<file path="config.mk">
export PLATFORM = ihp-sg13g2
export DESIGN_NAME = display_scan_pwm
export DESIGN_NICKNAME = d
export VERILOG_FILES = /design/src/rtl/display_scan_pwm.sv
export SDC_FILE = /design/constraint.sdc
export NUM_CORES = 1
export LEC_CHECK = 0
export ABC_AREA = 1
export BUFFER_PORTS_ARGS = -buffer_cell sg13g2_buf_2
export CORE_ASPECT_RATIO = 0.5
export CORE_MARGIN = 25
export CORE_UTILIZATION = 48
export DETAILED_ROUTE_END_ITERATION = 10
export PLACE_DENSITY = 0.76
export REMOVE_ABC_BUFFERS = 1
export SYNTH_ARGS = -nofsm -noshare
export SYNTH_HDL_FRONTEND = slang
export SYNTH_SLANG_ARGS = --single-unit
</file>
<file path="constraint.sdc">
create_clock -name clk -period 1.7 [get_ports clk]
set_input_delay 0.085 -clock clk [delete_from_list [all_inputs] [get_ports clk]]
set_output_delay 0.085 -clock clk [all_outputs]
set_load 0.02 [all_outputs]
</file>
<file path="src/rtl/display_scan_pwm.sv">
// Multiplexed display scanner: one digit per slot, blanking at the start of each slot,
// brightness PWM on the active-low enable. All outputs come straight from flops.
module display_scan_pwm #(
    parameter int unsigned NUM_DIGITS = 6,
    parameter int unsigned SEG_W      = 8,
    parameter int unsigned DWELL      = 1000,
    parameter int unsigned BLANK      = 16,
    parameter int unsigned BRIGHT_W   = 4
) (
    input  logic                        clk,
    input  logic                        rst_n,
    input  logic [NUM_DIGITS*SEG_W-1:0] digits,
    input  logic [NUM_DIGITS-1:0]       disp_enable,
    input  logic [BRIGHT_W-1:0]         brightness,
    input  logic                        scan_en,
    output logic [NUM_DIGITS-1:0]       Bus_En,
    output logic [SEG_W-1:0]            Bus_Segments,
    output logic                        frame_start
);

    localparam int unsigned CNT_W = $clog2(DWELL);
    localparam int unsigned IDX_W = (NUM_DIGITS > 1) ? $clog2(NUM_DIGITS) : 1;

    logic                  running_q, running_d;
    logic [CNT_W-1:0]      slot_cnt_q, slot_cnt_d;
    logic [IDX_W-1:0]      digit_idx_q, digit_idx_d;
    logic [SEG_W-1:0]      pat_q, pat_d;
    logic                  en_q, en_d;
    logic [BRIGHT_W-1:0]   bright_q, bright_d;
    logic [NUM_DIGITS-1:0] bus_en_q, bus_en_d;
    logic [SEG_W-1:0]      seg_q, seg_d;
    logic                  frame_q, frame_d;
    logic                  boundary;
    logic                  driving;
    logic [BRIGHT_W-1:0]   phase;

    // Next counter/latch state: a boundary is either the first enabled edge or a slot wrap.
    always_comb begin
        running_d   = running_q;
        slot_cnt_d  = slot_cnt_q;
        digit_idx_d = digit_idx_q;
        pat_d       = pat_q;
        en_d        = en_q;
        bright_d    = bright_q;
        boundary    = 1'b0;
        if (!scan_en) begin
            running_d   = 1'b0;
            slot_cnt_d  = '0;
            digit_idx_d = '0;
        end else if (!running_q) begin
            running_d   = 1'b1;
            slot_cnt_d  = '0;
            digit_idx_d = '0;
            boundary    = 1'b1;
        end else if (slot_cnt_q == CNT_W'(DWELL - 1)) begin
            slot_cnt_d  = '0;
            digit_idx_d = (digit_idx_q == IDX_W'(NUM_DIGITS - 1)) ? '0 : digit_idx_q + 1'b1;
            boundary    = 1'b1;
        end else begin
            slot_cnt_d  = slot_cnt_q + 1'b1;
        end
        if (boundary) begin
            for (int i = 0; i < NUM_DIGITS; i++) begin
                if (digit_idx_d == IDX_W'(i)) begin
                    pat_d = digits[i*SEG_W +: SEG_W];
                    en_d  = disp_enable[i];
                end
            end
            bright_d = brightness;
        end
    end

    // Outputs are computed from next state so the registered value belongs to the new cycle.
    always_comb begin
        phase    = BRIGHT_W'(32'(slot_cnt_d) - BLANK);
        driving  = running_d && ((32'(slot_cnt_d) + 32'd1) > BLANK) && en_d
                   && (phase <= bright_d);
        bus_en_d = '1;
        seg_d    = '0;
        if (driving) begin
            for (int i = 0; i < NUM_DIGITS; i++) begin
                if (digit_idx_d == IDX_W'(i)) begin
                    bus_en_d[i] = 1'b0;
                end
            end
            seg_d = pat_d;
        end
        frame_d = boundary && (digit_idx_d == '0);
    end

    always_ff @(posedge clk or negedge rst_n) begin
        if (!rst_n) begin
            running_q   <= 1'b0;
            slot_cnt_q  <= '0;
            digit_idx_q <= '0;
            pat_q       <= '0;
            en_q        <= 1'b0;
            bright_q    <= '0;
            bus_en_q    <= '1;
            seg_q       <= '0;
            frame_q     <= 1'b0;
        end else begin
            running_q   <= running_d;
            slot_cnt_q  <= slot_cnt_d;
            digit_idx_q <= digit_idx_d;
            pat_q       <= pat_d;
            en_q        <= en_d;
            bright_q    <= bright_d;
            bus_en_q    <= bus_en_d;
            seg_q       <= seg_d;
            frame_q     <= frame_d;
        end
    end

    assign Bus_En       = bus_en_q;
    assign Bus_Segments = seg_q;
    assign frame_start  = frame_q;

endmodule

</file>
=== Yosys cells after proc, flatten, opt, wreduce, memory -nomap -nowiden ===
Index checks and enable logic that the tools add are counted.

* $add $sub $neg: 4
* Multiply operators: 0
* Divide/modulo/power cells: 0
* Order comparisons: 2
* Equal/unequal tests: 7
* Shifts and indexed selects: 0
* Mux-type cells: 34
* Bitwise gates (word level): 0
* Reductions and logical operators: 5

{| class="wikitable"
|+ Operator list
! operator !! number
|-
| 8-bit two-way mux || 8
|-
| 10-bit two-way mux || 3
|-
| 1-bit two-way mux || 17
|-
| 3-bit two-way mux || 4
|-
| 10-bit by 1-bit adder with 11-bit output, second input constant || 1
|-
| 11-bit by 5-bit greater-than comparator with 1-bit output, second input constant || 1
|-
| 10-bit by 1-bit adder with 10-bit output, second input constant || 1
|-
| 10-bit == test, second input constant || 1
|-
| 3-bit == test, second input constant || 3
|-
| 3-bit by 2-bit == test with 1-bit output, second input constant || 2
|-
| 6-bit two-way mux || 1
|-
| 4-bit less-or-equal comparator || 1
|-
| 1-bit logical AND || 4
|-
| 4-bit two-way mux || 1
|-
| 4-bit by 1-bit subtractor with 4-bit output, second input constant || 1
|-
| 3-bit by 1-bit adder with 3-bit output, second input constant || 1
|-
| 3-bit by 1-bit == test with 1-bit output, second input constant || 1
|-
| 3-bit logical NOT || 1
|}

* Register bits after elaboration: 42
* Bits in latches: 0
* Memory bits (writable): 0
* Memory bits (read-only): 0
* Bits of input ports: 61
* Output and inout bits: 15
* Logic and storage cells: 61
* Memories kept: 0

=== Logic depth before layout (Yosys ltp) ===
Gate-level depths: netlist of run 1.

* Depth after elaboration: 16
* Mapped depth: 21
* Mapped depth without buffers: 20

=== Least setup slack after synthesis of run 1 ===
No wires, ideal clock.

* Path type: register to register
* From: register slot_cnt_q[0]
* To: register bus_en_q[5], in the netlist Bus_En[5]
* Library setup time: 0.119 ns
* Arrival: 1.526 ns
* Required time: 1.581 ns
* Slack: 0.055 ns
* Cell stages (with the launch flop): 20
* Buffers on the path: 2
* Clock period less this slack: 1.645 ns
* Cells stage by stage: dfrbpq_1 -> nand2_2 -> nor2_2 -> nand3_1 -> nor2_2 -> a21oi_1 -> nand2_2 -> nand2_2 -> nor2_2 -> buf_4 -> a21oi_1 -> nand2_1 -> nand2_1 -> nand2_1 -> nand2_1 -> nand2_2 -> nand2_2 -> nand2_2 -> buf_8 -> nor2b_2

* Longest elaborated chain between the ends: 15
* Elaborated cells on any way between the ends: 34
* Those cells by class: add/sub: 3; order compare: 2; eq/ne: 6; mux: 19; reduce/logical: 4

{| class="wikitable"
|+ Ends and longest elaborated chain
! item !! line !! RTL
|-
| start, declared || 25 || <nowiki>logic [CNT_W-1:0] slot_cnt_q, slot_cnt_d;</nowiki>
|-
| start signal, assigned || 104 || <nowiki>slot_cnt_q <= slot_cnt_d;</nowiki>
|-
| 10-bit == test (*) || 55 || <nowiki>end else if (slot_cnt_q == CNT_W'(DWELL - 1)) begin</nowiki>
|-
| 3-bit two-way mux || 55 ||
|-
| 3-bit two-way mux || 50 || <nowiki>end else if (!running_q) begin</nowiki>
|-
| 3-bit two-way mux || 46 || <nowiki>if (!scan_en) begin</nowiki>
|-
| 3-bit logical NOT || 64 || <nowiki>if (digit_idx_d == IDX_W'(i)) begin</nowiki>
|-
| 1-bit two-way mux (6 in series) || 64 ||
|-
| 1-bit two-way mux (*) || 62 || <nowiki>if (boundary) begin</nowiki>
|-
| via en_d || 28 || <nowiki>logic en_q, en_d;</nowiki>
|-
| 1-bit logical AND (*) || 76 || <nowiki>driving = running_d && ((32'(slot_cnt_d) + 32'd1) > BLANK) && en_d</nowiki>
|-
| 1-bit logical AND (*) || 77 || <nowiki>&& (phase <= bright_d);</nowiki>
|-
| 6-bit two-way mux (*) || 80 || <nowiki>if (driving) begin</nowiki>
|-
| end signal, assigned || 109 || <nowiki>bus_en_q <= bus_en_d;</nowiki>
|-
| end, declared || 30 || <nowiki>logic [NUM_DIGITS-1:0] bus_en_q, bus_en_d;</nowiki>
|}

The timed path passes the listed nets; every way through them passes the cells marked *.

=== Final worst setup path of run 1 ===
* From: register slot_cnt_q[0]
* To: register seg_q[4], in the netlist Bus_Segments[4]

* Longest elaborated chain between the ends: 15
* Elaborated cells on any way between the ends: 40
* Those cells by class: add/sub: 3; order compare: 2; eq/ne: 6; mux: 25; reduce/logical: 4

{| class="wikitable"
|+ Ends and longest elaborated chain
! item !! line !! RTL
|-
| 10-bit == test (*) || 55 ||
|-
| 3-bit two-way mux || 55 ||
|-
| 3-bit two-way mux || 50 ||
|-
| 3-bit two-way mux || 46 ||
|-
| 3-bit logical NOT || 64 ||
|-
| 1-bit two-way mux (6 in series) || 64 ||
|-
| 1-bit two-way mux (*) || 62 ||
|-
| via en_d || 28 ||
|-
| 1-bit logical AND (*) || 76 ||
|-
| 1-bit logical AND (*) || 77 ||
|-
| 8-bit two-way mux (*) || 80 ||
|-
| via seg_d[4] || 31 || <nowiki>logic [SEG_W-1:0] seg_q, seg_d;</nowiki>
|-
| end signal, assigned || 110 || <nowiki>seg_q <= seg_d;</nowiki>
|-
| end, declared || 31 ||
|}

Marks and branches as above.

==> impl_metrics.yaml, run 1 <==
outcome:
  status: "finished with violations"
  violations: "negative setup slack"
finish:
  regArea_sq_um: 2061
  fin_cells: 497
  final_cell_area_sq_um: 6136
  multi_input_area_sq_um: 2226
  fill_cells: 428
  insertedDiodeCount: 0
  drive_gt1_share_pct: 37.02
  synthToLayoutAreaGrowth_pct: 35.44
  final_net_count: 554
sta:
  setup_viol: 20
  rsz0062_at_grt: "yes"
  worst_slew_pin_slew_ns: 0.2449
  tns_ns: -1.977
  fin_crit_ns: 1.844
  fin_skew_ns: 0.007415
  fin_hold_ws_ns: 0.07356
  worst_slack_ns: -0.1439
  final_max_slew_viol_count: 0
  max_freq_ghz: 0.5423
  fin_crit_sh_pct: 108.5
  hold_viol_final: 0
  relSlewSlack_pct: 90.23
  drv_fanout: 0
synth:
  synth_cells: 341
  ys_seq_area_share_pct: 45.41
  netlist_area_sq_um: 4531
  avgSynthCellArea_sq_um: 13.29
  synth.distinct_cells: 26
  ys.warnings.count: 1
  ys_ff_latch: 42
placed_design:
  portBuffers: 75
  pre_cts_slack_ns: -0.1076
  dpl-instance-area_sq_um: 5469
  gp_congestion: 0.4929
  dp_cells: 449
  dp_hpwl_mm: 8.646
floorplanning:
  die_x_microns: 187.4
  std_cell_rows: 17
  die_h_microns: 118.7
  n_tap_cell: 0
  io_pins: 76
  core_sq_um: 8791
  fp.dieArea_sq_um: 22240
  start_util_pct: 51.54
setup_path:
  criticalPathCategory: "reg -> reg"
  critPathMaxFanout: 8
  start_kind: "flop"
  crit_required_ns: 1.80
  arrival_ns: 1.95
  crit_path_end_kind: "flop"
worst_hold_path:
  hp-class: "in -> reg"
cts:
  cts_tree: "done"
  numCtsBuffers: 9
  htreeDepth: 3
  clockRootBuffer: "buf_4"
  clk_latency_ns: 0.22
  clock_path_buffers: 2
  cts_sinks: 42
  path_clk_slew_ns: 0.04
routing:
  routed_wl_mm: 11.37
  via_per_inst: 5.286
  drc: 0
  wl_per_cell_microns: 22.87
  first_iter_violations: 209
  dr.pass1.iters: 4
  vias: 2627
  drtAntennaViolNets: 0
global_routing:
  track_usage_pct: 6.578
  antenna_found_initial: 0
  grt_pass1_vias: 2591
  grt_max_degree: 9
  grt_pass1_wl_mm: 16.93
  grt_overflow: 0
power:
  ir_drop_mv: 5.576
  power.density_nw_per_um2: 326.8
  p_leak_nw: 204.8
job:
  max_cap_viol_count: 0
cell type report:
cell class,instances,share of cell area [%]
multi-input combinational,236,36.28
sequential,42,33.59
timing repair buffer,149,22.44
inverter,55,5.027
clock buffer,9,2.129
clock inverter,6,0.5322
metrics by stage:
step / utilization [%] / total power, mW
global route: 69.80 / 2.074
detailed placement: 62.21 / 1.561
finish: 69.80 / 2.005
CTS: 67.31 / 2.001
floorplan: - / 1.477
global placement: 62.21 / 1.555
per-layer routing:
layer	track usage (%)	wire length [microns]	up-vias
Metal1	-	-	1409
Metal5	0	0	-
Metal3	8.500	3897	90
Metal2	19.02	6831	1128
Metal4	0.2021	637	0
power by group:
part	switching [mW]	internal [mW]
sequential	0.0122	1.38
combinational	0.0844	0.0890
clock	0.238	0.205
synthesized netlist by cell type:
cell type,n,area share (%)
nand2_2,9,2.2
a21oi_1,47,9.4
buf_8,2,1.0
nor4_1,1,0.24
a21oi_2,1,0.32
and2_1,1,0.20
a221oi_1,2,0.64
buf_1,3,0.48
dfrbpq_1,42,45
nor3_1,3,0.60
buf_2,1,0.20
nor3_2,2,0.72
inv_2,2,0.32
nand2b_1,4,0.80
o21ai_1,6,1.2
nand3_1,15,3.0
buf_4,2,0.64
nor2b_1,8,1.6
nand3b_1,4,1.1
nand4_1,1,0.24
nand2_1,97,16
xnor2_1,1,0.32
nor2b_2,11,3.1
nor2_1,15,2.4
nor2_2,8,1.9
inv_1,53,6.4
path summary, 6_finish.rpt:
kind,start,endpoint,slack [ns],cells past startpoint
max,slot_cnt_q[0],Bus_Segments[4],-0.14,19
min,brightness[0],bright_q[0],0.07,3
max reg2reg,slot_cnt_q[0],Bus_Segments[4],-0.14,19
min reg2reg,bright_q[0],bright_q[0],0.31,2
max in group asynchronous,rst_n,slot_cnt_q[9],1.12,3
min in group asynchronous,rst_n,Bus_Segments[0],0.12,1
critical path, cell delays in order, from the launching register on:
cell and delay [ns]:
dfrbpq_2 0.20, nand2_2 0.06, nor2_2 0.10, buf_1 0.12, nand3_1 0.08, buf_4 0.10
nor2_2 0.07, xnor2_1 0.11, nand2_2 0.08, nor3_2 0.16, buf_2 0.13, a21oi_2 0.05
nand2_2 0.05, nand2_2 0.05, nand2_2 0.04, nand2_2 0.05, nand2_2 0.04, nand2_2 0.08
buf_8 0.11, nor2b_2 0.04
sequential cells by signal, indices dropped and copies added (netlist names):
register,cells
Bus_En,6
en_q,1
running_q,1
slot_cnt_q,10
bright_q,4
frame_start,1
Bus_Segments,8
pat_q,8
digit_idx_q,3
cell families (layout without fill, tap and decap cells):
| group | after synthesis | after routing | synth area share (%) |
|---|---|---|---|
| AO/OA/AOI/OAI | 56 | 56 | 11.57 |
| AND/OR/NAND/NOR | 179 | 179 | 33.64 |
| buffers and inverters | 63 | 219 | 9.051 |
| XOR/XNOR | 1 | 1 | 0.3204 |
| flip-flops | 42 | 42 | 45.41 |
repair_timing:
| action | CTS | global route |
|---|---|---|
| endpoints found under the hold margin | 1 | 0 |
| gates resized for setup | 22 | 40 |
| cloned | 0 | 0 |
| setup endpoints to repair | 22 | 23 |
| pin swaps | 12 | 18 |
| hold buffers | 1 | 0 |
| setup buffers | 23 | 11 |
placed cells by master, fill, tap and decap left out:
master | Yosys | layout
buf_2 | 1 | 88
nand2_1 | 97 | 71
inv_1 | 53 | 56
buf_1 | 3 | 50
a21oi_1 | 47 | 41
dfrbpq_1 | 42 | 40
nand2_2 | 9 | 35
nand3_1 | 15 | 15
nor2b_2 | 11 | 13
buf_4 | 2 | 13
nor2_1 | 15 | 12
nor2_2 | 8 | 11
a21oi_2 | 1 | 7
o21ai_1 | 6 | 6
nor2b_1 | 8 | 6
buf_8 | 2 | 6
inv_2 | 2 | 5
nand2b_1 | 4 | 4
nand3b_1 | 4 | 4
nor3_2 | 2 | 3
nor3_1 | 3 | 2
a221oi_1 | 2 | 2
dfrbpq_2 | 0 | 2
nand4_1 | 1 | 1
xnor2_1 | 1 | 1
and2_1 | 1 | 1
nor4_2 | 0 | 1
dlygate4sd3_1 | 0 | 1
(Power assumes the default switching activity.)
==> run 2: changes to the inputs <==
--- a/config.mk
+++ b/config.mk
@@ -9,9 +9,9 @@
 export BUFFER_PORTS_ARGS = -buffer_cell sg13g2_buf_2
 export CORE_ASPECT_RATIO = 0.5
 export CORE_MARGIN = 25
-export CORE_UTILIZATION = 48
+export CORE_UTILIZATION = 25
 export DETAILED_ROUTE_END_ITERATION = 10
-export PLACE_DENSITY = 0.76
+export PLACE_DENSITY = 0.44
 export REMOVE_ABC_BUFFERS = 1
 export SYNTH_ARGS = -nofsm -noshare
 export SYNTH_HDL_FRONTEND = slang
==> impl_metrics.yaml, run 2 (synthesis results as in run 1) <==
outcome:
  status: "finished with violations"
  violations: "negative setup slack"
setup_path:
  crit_cells: 20
  r2r_cells: 20
  critPathMaxFanout: 4
  r2r-end: "Bus_Segments[3]"
  crit_start: "slot_cnt_q[6]"
  cpPeakStageDelay_ns: 0.19
  path_common_cell: "nand2_2"
  start_kind: "flop"
  criticalPathCategory: "reg -> reg"
  crit_path_end_kind: "flop"
  crit_end: "Bus_Segments[3]"
  path_delay_family: "simple AND/OR/NAND/NOR gates"
  crit_chain: "nand2_2 > buf_1 > nor2_2 > nor2b_2 > nand3_1 > nand2b_1 > nand2_2 > buf_8 > buf_1 > nand3_1 > nand3_1 > nand2_1 > nand2_2 > nand2_2 > nand2_2 > nand2_2 > nand2_2 > nand2_2 > buf_4 > nor2b_2"
  arrival_ns: 1.78
  rr_startpoint: "slot_cnt_q[6]"
  r2r_slack_ns: -0.02
  worst-path-buf-inv: 4
  crit_slowest_cell: "dfrbpq_2"
  crit_required_ns: 1.76
sta:
  worst_slew_pin_slew_ns: 0.2591
  tns_ns: -0.07368
  worst_slack_ns: -0.01741
  hold_viol_final: 0
  fin_hold_ws_ns: 0.1150
  rsz0062_at_grt: "yes"
  final_max_slew_viol_count: 0
  max_freq_ghz: 0.5823
  drv_fanout: 0
  fin_skew_ns: 0.003211
  fin_crit_sh_pct: 101.0
  fin_crit_ns: 1.717
  setup_viol: 6
  relSlewSlack_pct: 89.67
finish:
  final_common_cell: "buf_2"
  insertedDiodeCount: 0
  top_register: "slot_cnt_q"
  final_cell_mix: "86 x buf_2, 67 x buf_1, 63 x nand2_1, 55 x inv_1"
  synthToLayoutAreaGrowth_pct: 43.09
  largest_reg_flops: 10
  final_net_count: 574
  drive_gt1_share_pct: 38.49
routing:
  drc: 0
  vias: 2533
  drtAntennaViolNets: 0
  routed_wl_mm: 12.03
  first_iter_violations: 105
  dr.pass1.iters: 4
  wl_per_cell_microns: 23.27
  via_per_inst: 4.899
cts:
  path_clk_slew_ns: 0.03
  cts_tree: "done"
  clock_path_buffers: 2
  clk_latency_ns: 0.18
  numCtsBuffers: 9
  cts_sinks: 42
  clockRootBuffer: "buf_8"
  htreeDepth: 3
floorplanning:
  core_sq_um: 17200
  n_tap_cell: 0
  start_util_pct: 26.34
  die_x_microns: 240.4
  std_cell_rows: 24
  fp.dieArea_sq_um: 34900
  io_pins: 76
  die_h_microns: 145.2
global_routing:
  grt_pass1_vias: 2701
  antenna_found_initial: 0
  grt_overflow: 0
  grt_max_degree: 9
  grt_pass1_wl_mm: 18.38
  track_usage_pct: 4.611
power:
  power.density_nw_per_um2: 346.7
  p_leak_nw: 696.9
  ir_drop_mv: 8.987
placed_design:
  gp_congestion: 0.4737
  dp_hpwl_mm: 9.712
  portBuffers: 75
  pre_cts_slack_ns: -0.1184
job:
  max_cap_viol_count: 0
worst_hold_path:
  hp-class: "in -> reg"
  min-delay-start: "brightness[0]"
==> run 2: cell count changes in the layout (fill, tap and decap cells not counted), moves of 8 or more <==
cell | before | now
buf_1 | 50 | 67
buf_4 | 13 | 3
buf_8 | 6 | 21
nand2_1 | 71 | 63
nand2_2 | 35 | 43
==> run 2: how the worst min path moves through the flow <==
stage,cells past startpoint,end
global route,3,bright_q[0]
floorplan,0,running_q
global placement,1,running_q
detailed placement,1,running_q
CTS,3,bright_q[0]
finish,3,bright_q[0]
==> run 2: cell type report <==
class	count	area, sq um
fillers	1176	10720
multi-input cells	236	2253
flip-flops and latches	42	2065
repair buffers	169	1609
inverters	55	310.3
clock buffers	9	212.3
clock inverters	6	32.66
==> run 2: report_power, final <==
part           internal (mW)  total [mW]  switching [mW]
clock                  0.400       0.677           0.277
combinational         0.0912       0.176          0.0846
sequential              1.38        1.39          0.0121
total                   1.87        2.25           0.374
==> run 2: metrics by stage <==
step | util (%) | instances | total power, mW | instance area (sq um)
after global routing | 37.69 | 517 | 2.330 | 6483
after detailed placement | 32.80 | 471 | 1.567 | 5641
after global placement | 32.80 | 471 | 1.566 | 5641
after CTS | 35.83 | 506 | 2.254 | 6164
after floorplan | - | 333 | 1.477 | 4424
final | 37.69 | 517 | 2.247 | 6483
==> run 2: layer usage <==
metal	track usage, %	routed length, microns	part of all wire [%]	up-vias
Metal1	-	-	-	1445
Metal4	0	27	0.22	0
Metal2	12.44	7494	62	1079
Metal3	6.639	4509	37	9
Metal5	0	0	0	-
==> run 2: timing repair <==
action / CTS / global route
gates cloned: 0 / 0
setup buffers: 21 / 15
pin swaps: 17 / 24
hold buffers: 1 / 0
resized for setup: 22 / 54
setup endpoints to repair: 15 / 24
endpoints found under the hold margin: 1 / 0
==> run 2: worst register-to-register path: cells and delay by family, from the launching register on <==
kind / cells / stage delay, ns
buffers and inverters: 4 / 0.37
and+or+nand+nor: 16 / 1.04
DFF: 1 / 0.19
==> run 3: changes to the inputs <==
--- a/config.mk
+++ b/config.mk
@@ -11,8 +11,10 @@
 export CORE_MARGIN = 25
 export CORE_UTILIZATION = 25
 export DETAILED_ROUTE_END_ITERATION = 10
+export MAX_ROUTING_LAYER = Metal4
 export PLACE_DENSITY = 0.44
 export REMOVE_ABC_BUFFERS = 1
+export SKIP_CTS_REPAIR_TIMING = 1
 export SYNTH_ARGS = -nofsm -noshare
 export SYNTH_HDL_FRONTEND = slang
 export SYNTH_SLANG_ARGS = --single-unit
==> impl_metrics.yaml, run 3 (synthesis results as in run 1) <==
routing:
  drtAntennaViolNets: 0
  wl_metal3_mm: 4.468
  dr.pass1.iters: 4
  wl_metal4_microns: 64
  routed_wl_mm: 11.75
  wl_metal2_mm: 7.216
  first_iter_violations: 83
  wl_per_cell_microns: 23.50
  vias: 2487
  via_per_inst: 4.974
  drc: 0
sta:
  fin_crit_ns: 1.734
  worst_slack_ns: -0.03415
  hold_viol_final: 0
  drv_fanout: 0
  rsz0062_at_grt: "yes"
  setup_viol: 14
  relSlewSlack_pct: 90.02
  fin_skew_ns: 0.003224
  worst_slew_pin_slew_ns: 0.2503
  max_freq_ghz: 0.5767
  final_max_slew_viol_count: 0
  fin_crit_sh_pct: 102.0
finish:
  drive_gt1_share_pct: 36.00
  largest_reg_flops: 10
  fin_cells: 500
  final_net_count: 557
  regArea_sq_um: 2063
  top_register: "slot_cnt_q"
  synthToLayoutAreaGrowth_pct: 38.13
  final_cell_mix: "84 x buf_2, 68 x nand2_1, 57 x inv_1, 57 x buf_1, 45 x a21oi_1"
  fill_cells: 1178
  final_common_cell: "buf_2"
  multi_input_area_sq_um: 2208
  insertedDiodeCount: 0
power:
  p_leak_nw: 708.4
  power_mw: 2.239
  ir_drop_mv: 8.855
  power.density_nw_per_um2: 357.8
setup_path:
  criticalPathCategory: "reg -> reg"
  rr_startpoint: "slot_cnt_q[1]"
  r2r-end: "Bus_En[1]"
  crit_path_end_kind: "flop"
  critPathMaxFanout: 6
  r2r_slack_ns: -0.03
  arrival_ns: 1.80
  crit_required_ns: 1.76
  r2r_cells: 17
  start_kind: "flop"
outcome:
  status: "finished with violations"
  violations: "negative setup slack"
worst_hold_path:
  holdPathStages: 1
  min-delay-start: "scan_en"
  min_to: "running_q"
  hp-class: "in -> reg"
cts:
  path_clk_slew_ns: 0.03
  cts_sinks: 42
  clock_path_buffers: 2
  clockRootBuffer: "buf_8"
  htreeDepth: 3
  cts_tree: "done"
  clk_latency_ns: 0.18
  numCtsBuffers: 9
placed_design:
  portBuffers: 75
  dp_cells: 471
  dp_hpwl_mm: 9.712
  gp_congestion: 0.5811
floorplanning:
  io_pins: 76
  start_util_pct: 26.34
  die_h_microns: 145.2
  fp.dieArea_sq_um: 34900
  die_x_microns: 240.4
  core_sq_um: 17200
  std_cell_rows: 24
  n_tap_cell: 0
job:
  max_cap_viol_count: 0
global_routing:
  grt_overflow: 0
  track_usage_pct: 6.173
  grt_pass1_wl_mm: 17.73
  grt_pass1_vias: 2649
  grt_max_degree: 9
  antenna_found_initial: 0
==> run 3: where the power goes <==
group          internal, mW  switching [mW]
Sequential             1.38          0.0122
Combinational        0.0888          0.0830
Clock                 0.399           0.273
==> run 3: worst max path at each step <==
stage | from | endpoint
global route | slot_cnt_q[1] | Bus_Segments[1]
floorplan | slot_cnt_q[0] | Bus_Segments[0]
finish | slot_cnt_q[1] | Bus_En[1]
CTS | slot_cnt_q[0] | Bus_Segments[7]
detailed placement | slot_cnt_q[0] | Bus_Segments[1]
global placement | slot_cnt_q[0] | Bus_Segments[1]
==> run 3: worst max-delay path, stage by stage (launching register included) <==
cell and delay, ns:
dfrbpq_2 0.19, nand2_2 0.06, nor2_2 0.09, nand3_1 0.10, buf_1 0.10, nor2_2 0.08, xnor2_1 0.11, nand2_2 0.09
buf_1 0.09, nor2_2 0.16, a21oi_1 0.16, nand2_2 0.06, nand2_2 0.05, nand2_2 0.04, nand2_2 0.05, nand2_2 0.06
buf_1 0.10, nor2b_2 0.04
==> run 3: routing by layer <==
layer | share of wire [%] | vias up | track usage (%)
Metal3 | 38 | 12 | 6.533
Metal2 | 61 | 1061 | 11.89
Metal5 | 0 | - | -
Metal1 | - | 1414 | -
Metal4 | 0.54 | 0 | 0
==> run 3: cell type report <==
type	count	area share (%)
clock buffers	9	3.392
clock inverters	6	0.5219
inverters	55	4.900
multi-input cells	236	35.29
flip-flops and latches	42	32.97
repair buffers	152	22.93
==> run 3: stage by stage <==
step	setup WS, ns	hold WS [ns]	setup TNS, ns	area (sq um)	utilization (%)
finish	-0.03415	0.01792	-0.2773	6258	36.38
global route	-0.2343	0.003074	-3.822	6258	36.38
CTS	-0.1348	-0.0006204	-1.557	5886	34.22
detailed placement	-0.1184	0.1920	-1.324	5641	32.80
global placement	-0.1269	0.1917	-1.685	5641	32.80
floorplan	-0.1369	0.1172	-1.778	4424	-
